--- config.mk ---
export PLATFORM = asap7
export DESIGN_NAME = addsub_signed_pipe
export DESIGN_NICKNAME = d
export VERILOG_FILES = /design/src/rtl/addsub_pkg.sv /design/src/rtl/addsub_core.sv /design/src/rtl/addsub_signed_pipe.sv
export SDC_FILE = /design/constraint.sdc
export NUM_CORES = 1
export LEC_CHECK = 0
export BUFFER_PORTS_ARGS = -buffer_cell BUFx4_ASAP7_75t_R
export CORE_ASPECT_RATIO = 0.9
export CORE_MARGIN = 1
export CORE_UTILIZATION = 45
export CORNER = WC
export CTS_CLUSTER_DIAMETER = 5
export CTS_CLUSTER_SIZE = 14
export DETAILED_ROUTE_END_ITERATION = 16
export GPL_TIMING_DRIVEN = 0
export PLACE_DENSITY_LB_ADDON = 0.2
export REMOVE_ABC_BUFFERS = 1
export SYNTH_ARGS = -nofsm -noshare
export SYNTH_HDL_FRONTEND = slang
export SYNTH_SLANG_ARGS = --single-unit
--- constraint.sdc ---
# times in ps, capacitances in fF
create_clock -name clk -period 1643 [get_ports clk]
set_input_delay 0 -clock clk [delete_from_list [all_inputs] [get_ports clk]]
set_output_delay 0 -clock clk [all_outputs]
set_load 10 [all_outputs]
--- src/rtl/addsub_pkg.sv ---
// addsub_pkg: shared constants and saturation limits for the signed add/sub pipeline
package addsub_pkg;
  localparam logic OP_ADD = 1'b0;
  localparam logic OP_SUB = 1'b1;
  typedef struct packed {
    logic [63:0] max;
    logic [63:0] min;
  } sat_lim_t;
  function automatic sat_lim_t sat_limits(input int unsigned width);
    sat_lim_t l;
    l.max = (64'd1 << (width - 1)) - 64'd1;
    l.min = ~l.max;
    return l;
  endfunction
endpackage

--- src/rtl/addsub_core.sv ---
// addsub_core: combinational signed add/sub with true-overflow detect and optional saturation
module addsub_core import addsub_pkg::*; #(
  parameter int WIDTH = 8
) (
  input  logic [WIDTH-1:0] a,
  input  logic [WIDTH-1:0] b,
  input  logic             op,
  input  logic             sat,
  output logic [WIDTH-1:0] result,
  output logic             ovf
);
  localparam sat_lim_t LIM = sat_limits(WIDTH);
  logic [WIDTH:0] exact;
  // One extra bit holds the exact sum, so its top bit is the true sign
  always_comb begin
    exact = op == OP_SUB ? {a[WIDTH-1], a} - {b[WIDTH-1], b} : {a[WIDTH-1], a} + {b[WIDTH-1], b};
    ovf = exact[WIDTH] ^ exact[WIDTH-1];
    result = ovf && sat ? (exact[WIDTH] ? LIM.min[WIDTH-1:0] : LIM.max[WIDTH-1:0]) : exact[WIDTH-1:0];
  end
endmodule

--- src/rtl/addsub_signed_pipe.sv ---
// addsub_signed_pipe: two-stage valid/ready signed add/sub with sticky overflow status
module addsub_signed_pipe import addsub_pkg::*; #(
  parameter int WIDTH = 8,
  parameter int CNT_W = 8
) (
  input  logic             clk,
  input  logic             rst,
  input  logic             in_valid,
  output logic             in_ready,
  input  logic [WIDTH-1:0] in_a,
  input  logic [WIDTH-1:0] in_b,
  input  logic             in_op,
  input  logic             in_sat,
  output logic             out_valid,
  input  logic             out_ready,
  output logic [WIDTH-1:0] out_result,
  output logic             out_ovf,
  input  logic             clr_status,
  output logic             ovf_sticky,
  output logic [CNT_W-1:0] ovf_count
);
  logic [WIDTH-1:0] a_q, b_q, result_q, core_result;
  logic             op_q, sat_q, s1_valid_q, s2_valid_q, ovf_q, core_ovf;
  logic             adv1, adv2, ovf_xfer, sticky_q, sticky_d;
  logic [CNT_W-1:0] count_q, count_d;

  assign adv2 = !s2_valid_q || out_ready;
  assign adv1 = !s1_valid_q || adv2;
  assign in_ready = adv1;
  assign out_valid = s2_valid_q;
  assign out_result = result_q;
  assign out_ovf = ovf_q;
  assign ovf_sticky = sticky_q;
  assign ovf_count = count_q;
  assign ovf_xfer = s2_valid_q && out_ready && ovf_q;

  addsub_core #(.WIDTH(WIDTH)) u_core (
    .a(a_q), .b(b_q), .op(op_q), .sat(sat_q), .result(core_result), .ovf(core_ovf)
  );

  // Both stages shift together whenever the downstream slot frees up
  always_ff @(posedge clk or posedge rst) begin
    if (rst) begin
      {a_q, b_q, op_q, sat_q, s1_valid_q} <= '0;
      {result_q, ovf_q, s2_valid_q} <= '0;
    end else begin
      if (adv1) begin
        s1_valid_q <= in_valid;
        if (in_valid) {a_q, b_q, op_q, sat_q} <= {in_a, in_b, in_op, in_sat};
      end
      if (adv2) begin
        s2_valid_q <= s1_valid_q;
        if (s1_valid_q) {result_q, ovf_q} <= {core_result, core_ovf};
      end
    end
  end

  // An overflowed delivery beats a same-cycle clear, so it restarts the count at one
  always_comb begin
    sticky_d = ovf_xfer | (sticky_q & ~clr_status);
    count_d = ovf_xfer ? (clr_status ? CNT_W'(1) : (&count_q ? count_q : count_q + 1'b1)) : (clr_status ? '0 : count_q);
  end

  // Status registers
  always_ff @(posedge clk or posedge rst) begin
    if (rst) begin
      sticky_q <= 1'b0;
      count_q <= '0;
    end else begin
      sticky_q <= sticky_d;
      count_q <= count_d;
    end
  end
endmodule

==> metrics.yaml, run 1 <==
fp.dieH_um: 10.65
synth_most_common_cell: "DFFASRHQNx1"
setup_viol: 0
p_comb_frac: 0.568
power_frac_seq: 0.296
finalPower_uw: 100.9
power_density_mw_per_mm2: 2057
switching_share: 0.4226
grt_usage: 0.06863
antenna_left: 0
finalClockSkew_ps: 7.467
postCtsSetupBuffers: 0
r2r_start: "b_q[0]$_DFFE_PP0P_"
m2_length_um: 274
grt_first_pass_wirelength_um: 1129
drt-wirelength-per-cell_um: 1.436
p_switching_uw: 42.66
netlist-cell-type-count: 42
ir_drop_mv: 0.8303
yosysWarnings: 1
io_buffer_count: 42
ys_ff_latch: 38
cp-start-kind: "register"
max_cap_viol_count: 0
crit_required_ps: 1693
period_needed_ps: 780.3
fin_setup_tns_ps: 0
cts.root.buffer_cell: "BUFx2"
grt_max_degree: 22
drt-initial-drc-count: 80
wl_m3_um: 305
dieArea_um2: 123.6
r2r_slack_ps: 863
p_int_uw: 57.80
finalHoldViolCount: 0
rsz0062_at_grt: "false"
slew_viol_final: 0
drtPass1Iterations: 3
p_leak_nw: 481.8
die_w_um: 11.61
core-area_um2: 80.00
htreeDepth: 2
period_share: 0.4749
synth_top_area_share: 0.3852
wl_um: 652
vias_per_cell: 6.117
clock_path_buffers: 2
status: "complete, no violations"
fillCellCount: 432
path_cells: "INVx1 > NAND2x1 > XNOR2x2 > FAx1 > INVx1 > FAx1 > OR2x4 > AO222x2 > AO33x2 > AO221x2 > OA31x2 > AOI221x1"
reg2reg_depth: 12
p_clk_frac: 0.136
areaGrowthSynthToFinish_pct: 31.19
r2r-end: "out_result[5]$_DFFE_PP0P_"
synth_common_cells: "38 x DFFASRHQNx1, 35 x INVx1, 22 x OA21x2"
drive_gt1_frac: 0.4745
overflow: 0
max_stage_delay_ps: 138
fin_nets: 416
synth_area_per_cell_um2: 0.1427
cts_inserted_buffers: 5
hold_class: "in -> async"
arrival_ps: 830
utilization: 0.6133
finalWorstSetupSlack_ps: 862.7
tightest_slew_ps: 158.1
final_area_um2: 49.06
cts_tree: "done"
synth-async-reset-ratio: 1.000
top_layer: "M5"
synthFlopType: "DFFASRHQNx1"
yosys.area.top_type: "DFFASRHQNx1"
wl_m4_um: 49
start_util: 0.4675
worstSkewPairLatency_ps: 80
cp-end-kind: "register"
syn_inst: 262
ys_seq_area_frac: 0.3852
synth_area_leaders: "DFFASRHQNx1 39%, OA21x2 6.0%, XNOR2x2 6.0%, NAND2x1 4.9%, AO21x1 4.2%"
place_ws_ps: 873.0
netlist_area_um2: 37.40
insertedDiodeCount: 0
crit_type: "reg -> reg"
cts_sinks: 38
path_max_fanout: 7
grt_pass1_vias: 2574
dp_hpwl_um: 505.2
gp_congestion: 0.5418
vias: 2777
drt_drc_violations_left: 0
rows: 31
crit_slowest_cell: "DFFASRHQNx1"
ios: 43
placed_area_um2: 44.29
slew_headroom: 0.5061
clk_pin_slew_ps: 57
fmaxAchievable_mhz: 1282
-- routing by layer --
layer,vias to the layer above,global-route usage
M6,0,0
M7,-,0
M3,112,0.1307
M1,1115,-
M4,26,0.02351
M2,1524,0.1620
M5,0,0.02020
-- sequential cells by signal (all words and copies together), names as in the netlist --
name and flops:
op_q 1, ovf_count 8, out_ovf 1, b_q 8, sat_q 1, s1_valid_q 1
out_valid 1, ovf_sticky 1, a_q 8, out_result 8
-- placed cells by master (no fill, tap or decap), drive strengths merged --
cell and n:
AO222 1, AND2 10, OA211 4, NOR2 5, XNOR2 14, XOR2 4
AOI221 5, DFFASRHQN 38, OAI22 2, OAI21 7, AO33 4, AOI21 5
INV 37, NAND2 21, OA31 2, OR3 12, TIEHI 38, BUF 106
OA22 1, AO31 1, NAND3 1, AO32 1, OR4 1, OA21 22
AND3 7, AND5 2, AOI211 2, AND4 4, AO221 4, FA 2
AO21 18, OR2 9, MAJ 1, AO22 1
-- cell type report --
class	instances	area, um^2	share of cell area
well taps	62	1.808	0.03685
multi-input cells	173	19.93	0.4062
inverters	36	1.648	0.03358
clock buffers	7	0.7436	0.01516
repair buffers	99	8.777	0.1789
clock inverters	1	0.08748	0.001783
tie cells	38	1.662	0.03388
flip-flops and latches	38	14.41	0.2936
-- power groups by stage --
stage               clock network (mW)  logic (mW)  registers, mW
finish                          0.0137      0.0573         0.0299
global route                    0.0144      0.0596         0.0304
CTS                             0.0138      0.0575         0.0299
detailed placement                   0      0.0554         0.0305
global placement                     0      0.0546         0.0305
floorplan                            0      0.0452         0.0297
-- kinds of logic (layout without fill, tap and decap cells) --
family,Yosys count,after routing,share of synthesized area
compound gates,80,80,0.2612
xor+xnor,18,18,0.07719
fa+ha+maj,3,3,0.01442
buf+inv,50,143,0.08070
flops,38,38,0.3852
other cells,1,38,0.001170
simple gates,72,72,0.1801
-- stage by stage --
stage | cells | hold WS, ps
finish | 454 | 2.707
floorplan | 285 | -11.06
global placement | 389 | 27.07
global route | 454 | 1.677
detailed placement | 392 | 27.32
CTS | 454 | 2.923
-- worst max-delay path by stage --
stage / start / endpoint / slack [ps] / depth (start not counted)
2_1_floorplan: b_q[0]$_DFFE_PP0P_ / out_result[3]$_DFFE_PP0P_ / 919 / 12
5_1_grt: b_q[0]$_DFFE_PP0P_ / out_result[5]$_DFFE_PP0P_ / 834 / 12
4_1_cts: b_q[0]$_DFFE_PP0P_ / out_result[5]$_DFFE_PP0P_ / 864 / 12
3_5_place_dp: b_q[0]$_DFFE_PP0P_ / out_result[5]$_DFFE_PP0P_ / 873 / 12
6_report: b_q[0]$_DFFE_PP0P_ / out_result[5]$_DFFE_PP0P_ / 863 / 12
3_3_place_gp: b_q[0]$_DFFE_PP0P_ / out_result[3]$_DFFE_PP0P_ / 887 / 12
-- repair_timing --
| item | CTS | global route |
|---|---|---|
| hold endpoints to repair | 44 | 0 |
| hold buffers | 54 | 0 |
| resized for setup | 0 | 0 |
-- critical path, delay by kind of cell (launching register included) --
family                   cells  cell delay, ps
AO/OA/AOI/OAI                5             286
flip-flops                   1             138
adder cells (fa/ha/maj)      2              97
buffers and inverters        2              87
AND/OR/NAND/NOR              2              86
XOR/XNOR                     1              53
(Power assumes the default switching activity.)
==> run 2: changes to the inputs <==
==> constraint.sdc (replaced) <==
# times in ps, capacitances in fF
create_clock -name clk -period 687 [get_ports clk]
set_input_delay 0 -clock clk [delete_from_list [all_inputs] [get_ports clk]]
set_output_delay 0 -clock clk [all_outputs]
set_load 10 [all_outputs]
==> run 2 against run 1 <==
Via count grew 2.3%. Cell area up 1.5%. Sequential power up 140%. Cell count increased by 2.2%. Critical path depth stayed put. Clock-buffer cell count unchanged. Sequential share of layout area decreased by 0.45 points. Combinational power is 150% higher. Non-clock buffer count rose by 10.
==> metrics.yaml, run 2 (synthesis gave the netlist of run 1 again) <==
crit_slowest_cell: "DFFASRHQNx1"
ir_drop_mv: 1.990
start_util: 0.4675
ios: 43
path_cells: "INVx2 > NAND2x1 > XNOR2x2 > FAx1 > INVx1 > FAx1 > OR2x4 > AO222x2 > AO33x2 > AO221x2 > OA31x2 > AOI221x1"
gp_congestion: 0.5418
path_buf_inv: 2
cts_sinks: 38
final_common_cell: "BUFx2"
arrival_ps: 727
insertedDiodeCount: 0
period_share: 0.9859
drtPass1Iterations: 3
vias_per_cell: 6.121
dieArea_um2: 123.6
drt-initial-drc-count: 93
rows: 31
drive_gt1_frac: 0.4900
p_int_uw: 140.7
cp_common_cell: "FAx1"
vias: 2840
cts.root.buffer_cell: "BUFx2"
wl_um: 664
status: "complete, no violations"
rsz0062_at_grt: "true"
htreeDepth: 2
antenna_left: 0
m2_length_um: 279
fin_nets: 426
cts_tree: "done"
io_buffer_count: 42
tightest_slew_ps: 159.4
max_stage_delay_ps: 109
power_frac_seq: 0.288
max_cap_viol_count: 0
grt_use_m4: 0.02351
areaGrowthSynthToFinish_pct: 33.22
p_comb_frac: 0.578
core-area_um2: 80.00
crit_family: "compound AO/OA/AOI/OAI gates"
fin_cells: 464
busiest_layer: "M2"
fillCellCount: 428
fp.dieH_um: 10.65
final_cell_mix: "68 x BUFx2, 42 x BUFx4, 38 x DFFASRHQNx1, 38 x TIEHIx1, 33 x INVx1"
finalClockSkew_ps: 7.218
wl_m4_um: 50
groute.layer.m2.usage: 0.1640
clk_pin_slew_ps: 56
hold_class: "in -> async"
p_leak_nw: 493.5
grt_pass1_vias: 2625
drt_drc_violations_left: 0
grt_usage: 0.06967
overflow: 0
drt-wirelength-per-cell_um: 1.431
p_clk_frac: 0.134
power_density_mw_per_mm2: 4895
path_max_fanout: 5
wl_m3_um: 312
finalHoldViolCount: 0
dp_hpwl_um: 505.2
switching_share: 0.4212
slew_headroom: 0.5020
clock_path_buffers: 2
crit_type: "reg -> reg"
die_w_um: 11.61
grt_max_degree: 22
setup_viol: 0
period_needed_ps: 677.3
utilization: 0.6227
p_switching_uw: 102.7
finalPower_uw: 243.9
placedCellCount: 392
cts_inserted_buffers: 5
worstSkewPairLatency_ps: 81
grt_first_pass_wirelength_um: 1148
crit_required_ps: 737
fmaxAchievable_mhz: 1476
cp-start-kind: "register"
fin_setup_tns_ps: 0
m3_usage: 0.1335
cp-end-kind: "register"
slew_viol_final: 0
run 2: worst reg2reg max path: stages (launching register included):
cell and delay, ps:
DFFASRHQNx1 109, INVx2 22, NAND2x1 17, XNOR2x2 48, FAx1 32, INVx1 33, FAx1 47, OR2x4 61
AO222x2 66, AO33x2 62, AO221x2 71, OA31x2 53, AOI221x1 27
run 2: final timing paths:
path	startpoint	slack, ps	to	depth (start not counted)
max in group asynchronous	rst	580	out_result[5]$_DFFE_PP0P_	5
max	b_q[0]$_DFFE_PP0P_	10	out_result[5]$_DFFE_PP0P_	12
min	rst	3	a_q[0]$_DFFE_PP0P_	4
max reg2reg	b_q[0]$_DFFE_PP0P_	10	out_result[5]$_DFFE_PP0P_	12
min reg2reg	out_result[7]$_DFFE_PP0P_	82	out_result[7]$_DFFE_PP0P_	1
min in group clk	clr_status	8	ovf_count[7]$_DFFE_PP0P_	5
run 2: per-layer routing:
metal  vias up  part of all wire
M5           0             0.033
M1        1135                 -
M7           -                 0
M2        1563              0.42
M4          30             0.075
M6           0                 0
M3         112              0.47
run 2: layout make-up:
cell class                      count  area, um^2  area share
Clock inverter                      1     0.08748    0.001756
Inverter                           36       1.662     0.03336
Sequential cell                    38       14.41      0.2891
Multi-Input combinational cell    173       19.93      0.4001
Tie cell                           38       1.662     0.03336
Timing Repair Buffer              109       9.521      0.1911
Tap cell                           62       1.808     0.03629
Clock buffer                        7      0.7436     0.01493
run 2: timing repair:
item                                   4_1_cts  5_1_grt
cloned                                       0        0
resized for setup                            1        0
endpoints found under the hold margin       44        0
setup endpoints to repair                    9        8
hold buffers                                54        0
setup buffers                                9        1
pin swaps                                    7        5
run 2: stage by stage:
step	hold slack [ps]	area, um^2	setup WS, ps
floorplan	-11.06	37.63	-37.00
global placement	27.07	43.73	-68.64
detailed placement	27.32	44.29	-82.97
CTS	2.923	49.75	0.8117
global route	1.677	49.82	-14.06
finish	3.022	49.82	9.672
run 2: power groups by stage:
stage	registers [mW]	logic (mW)	clock network, mW
after floorplan	0.0710	0.108	0
after global placement	0.0727	0.130	0
after detailed placement	0.0727	0.132	0
after CTS	0.0704	0.141	0.0330
after global routing	0.0714	0.147	0.0344
final	0.0703	0.141	0.0326
==> run 3: changes to the inputs <==
==> constraint.sdc (replaced) <==
# times in ps, capacitances in fF
create_clock -name clk -period 800 [get_ports clk]
set_input_delay 0 -clock clk [delete_from_list [all_inputs] [get_ports clk]]
set_output_delay 0 -clock clk [all_outputs]
set_load 10 [all_outputs]
==> run 3 against run 2 <==
Clock power shrank 14%. Sequential cell count is the same. Critical path depth shrank 1. Combinational power shrank 16%. Via count shrank 1.9%. Utilization shrank 0.77 points. Sequential share of layout area grew 0.36 points. Critical endpoint unchanged. Largest cell class unchanged. Largest power group unchanged.
==> metrics.yaml, run 3 (synthesis gave the netlist of run 1 again) <==
wl_m4_um: 48
wl_m3_um: 305
crit_required_ps: 849
cp-end-kind: "register"
final_common_cell: "BUFx2"
hold_class: "in -> async"
fmaxAchievable_mhz: 1329
start_util: 0.4675
slew_viol_final: 0
cp-start-kind: "register"
io_buffer_count: 42
slew_headroom: 0.4984
antenna_left: 0
max_stage_delay_ps: 153
wl_um: 653
drive_gt1_frac: 0.4772
gp_congestion: 0.5418
finalPower_uw: 207.1
drt-wirelength-per-cell_um: 1.432
vias: 2786
cts_tree: "done"
finalClockSkew_ps: 7.261
period_share: 0.9407
htreeDepth: 2
drt-initial-drc-count: 79
clock_path_buffers: 2
finalHoldViolCount: 0
areaGrowthSynthToFinish_pct: 31.58
drt_drc_violations_left: 0
ios: 43
fillCellCount: 431
p_leak_nw: 484.0
rsz0062_at_grt: "false"
dp_hpwl_um: 505.2
status: "complete, no violations"
r2r_slack_ps: 47
cts_inserted_buffers: 5
max_cap_viol_count: 0
grt_pass1_vias: 2574
ir_drop_mv: 1.708
clk_pin_slew_ps: 56
path_max_fanout: 8
dieArea_um2: 123.6
insertedDiodeCount: 0
arrival_ps: 802
path_cells: "NAND2x1 > XNOR2x2 > FAx1 > INVx1 > FAx1 > OR2x4 > AO222x2 > AO33x2 > AO221x2 > OA31x2 > AOI221x1"
core-area_um2: 80.00
overflow: 0
period_needed_ps: 752.5
tightest_slew_ps: 160.5
final_cell_mix: "61 x BUFx2, 42 x BUFx4, 38 x DFFASRHQNx1, 38 x TIEHIx1, 34 x INVx1"
fin_nets: 418
fin_setup_tns_ps: 0
vias_per_cell: 6.110
drtPass1Iterations: 3
die_w_um: 11.61
setup_viol: 0
power_density_mw_per_mm2: 4208
reg2reg_depth: 11
worstSkewPairLatency_ps: 80
crit_slowest_cell: "DFFASRHQNx1"
cp_common_cell: "FAx1"
grt_usage: 0.06863
m2_length_um: 276
crit_type: "reg -> reg"
cts_resized: 0
fp.dieH_um: 10.65
grt_first_pass_wirelength_um: 1129
cts.root.buffer_cell: "BUFx2"
cts_sinks: 38
grt_max_degree: 22
rows: 31
-- run 3: changes by cell type in the layout (fill, tap and decap cells not counted) --
cell	delta
INVx2	-1
BUFx2	-7
BUFx3	-1
INVx1	+1
-- run 3: layer usage --
layer	global-route usage	up-vias	share of wire
M7	0	-	0
M6	0	0	0
M5	0.02020	0	0.034
M4	0.02351	26	0.074
M3	0.1307	107	0.47
M2	0.1620	1534	0.42
M1	-	1119	-
-- run 3: final timing paths --
path / from / end
max: op_q$_DFFE_PP0P_ / out_result[5]$_DFFE_PP0P_
min: rst / a_q[0]$_DFFE_PP0P_
max reg2reg: op_q$_DFFE_PP0P_ / out_result[5]$_DFFE_PP0P_
min reg2reg: out_result[7]$_DFFE_PP0P_ / out_result[7]$_DFFE_PP0P_
max in group asynchronous: rst / out_result[5]$_DFFE_PP0P_
min in group clk: clr_status / ovf_count[7]$_DFFE_PP0P_
-- run 3: through the flow --
step / instance area, um^2 / utilization / worst slack [ps] / cells / hold WS, ps
finish: 49.21 / 0.6151 / 47.45 / 456 / 3.022
global placement: 43.73 / 0.5466 / 44.36 / 389 / 27.07
CTS: 49.06 / 0.6133 / 20.68 / 454 / 2.923
floorplan: 37.63 / - / 76.00 / 285 / -11.06
global route: 49.21 / 0.6151 / 15.69 / 456 / 1.677
detailed placement: 44.29 / 0.5537 / 30.03 / 392 / 27.32
-- run 3: final cells by class --
cell class              instances  area (um^2)  area share
multi-input cells             173        19.93      0.4050
flip-flops and latches         38        14.41      0.2927
repair buffers                101        8.923      0.1813
well taps                      62        1.808     0.03674
tie cells                      38        1.662     0.03378
inverters                      36        1.648     0.03348
clock buffers                   7       0.7436     0.01511
clock inverters                 1      0.08748    0.001778
-- run 3: worst max-delay path: cells and delay by family, from the launching register on --
kind                     cells  cell delay, ps
AO/OA/AOI/OAI                5             286
XOR/XNOR                     1              47
adder cells (fa/ha/maj)      2              95
buffers and inverters        1              37
flip-flops                   1             153
AND/OR/NAND/NOR              2             101
-- run 3: timing repair --
| item | 4_1_cts | 5_1_grt |
|---|---|---|
| setup buffers | 0 | 2 |
| hold endpoints to repair | 44 | 0 |
| hold buffers | 54 | 0 |
| endpoints found under the setup margin | 0 | 5 |
-- run 3: where the power goes --
part | switching [mW] | internal, mW
Clock | 0.0151 | 0.0129
Sequential | 0.00994 | 0.0511
Combinational | 0.0626 | 0.0550
Total | 0.0876 | 0.119
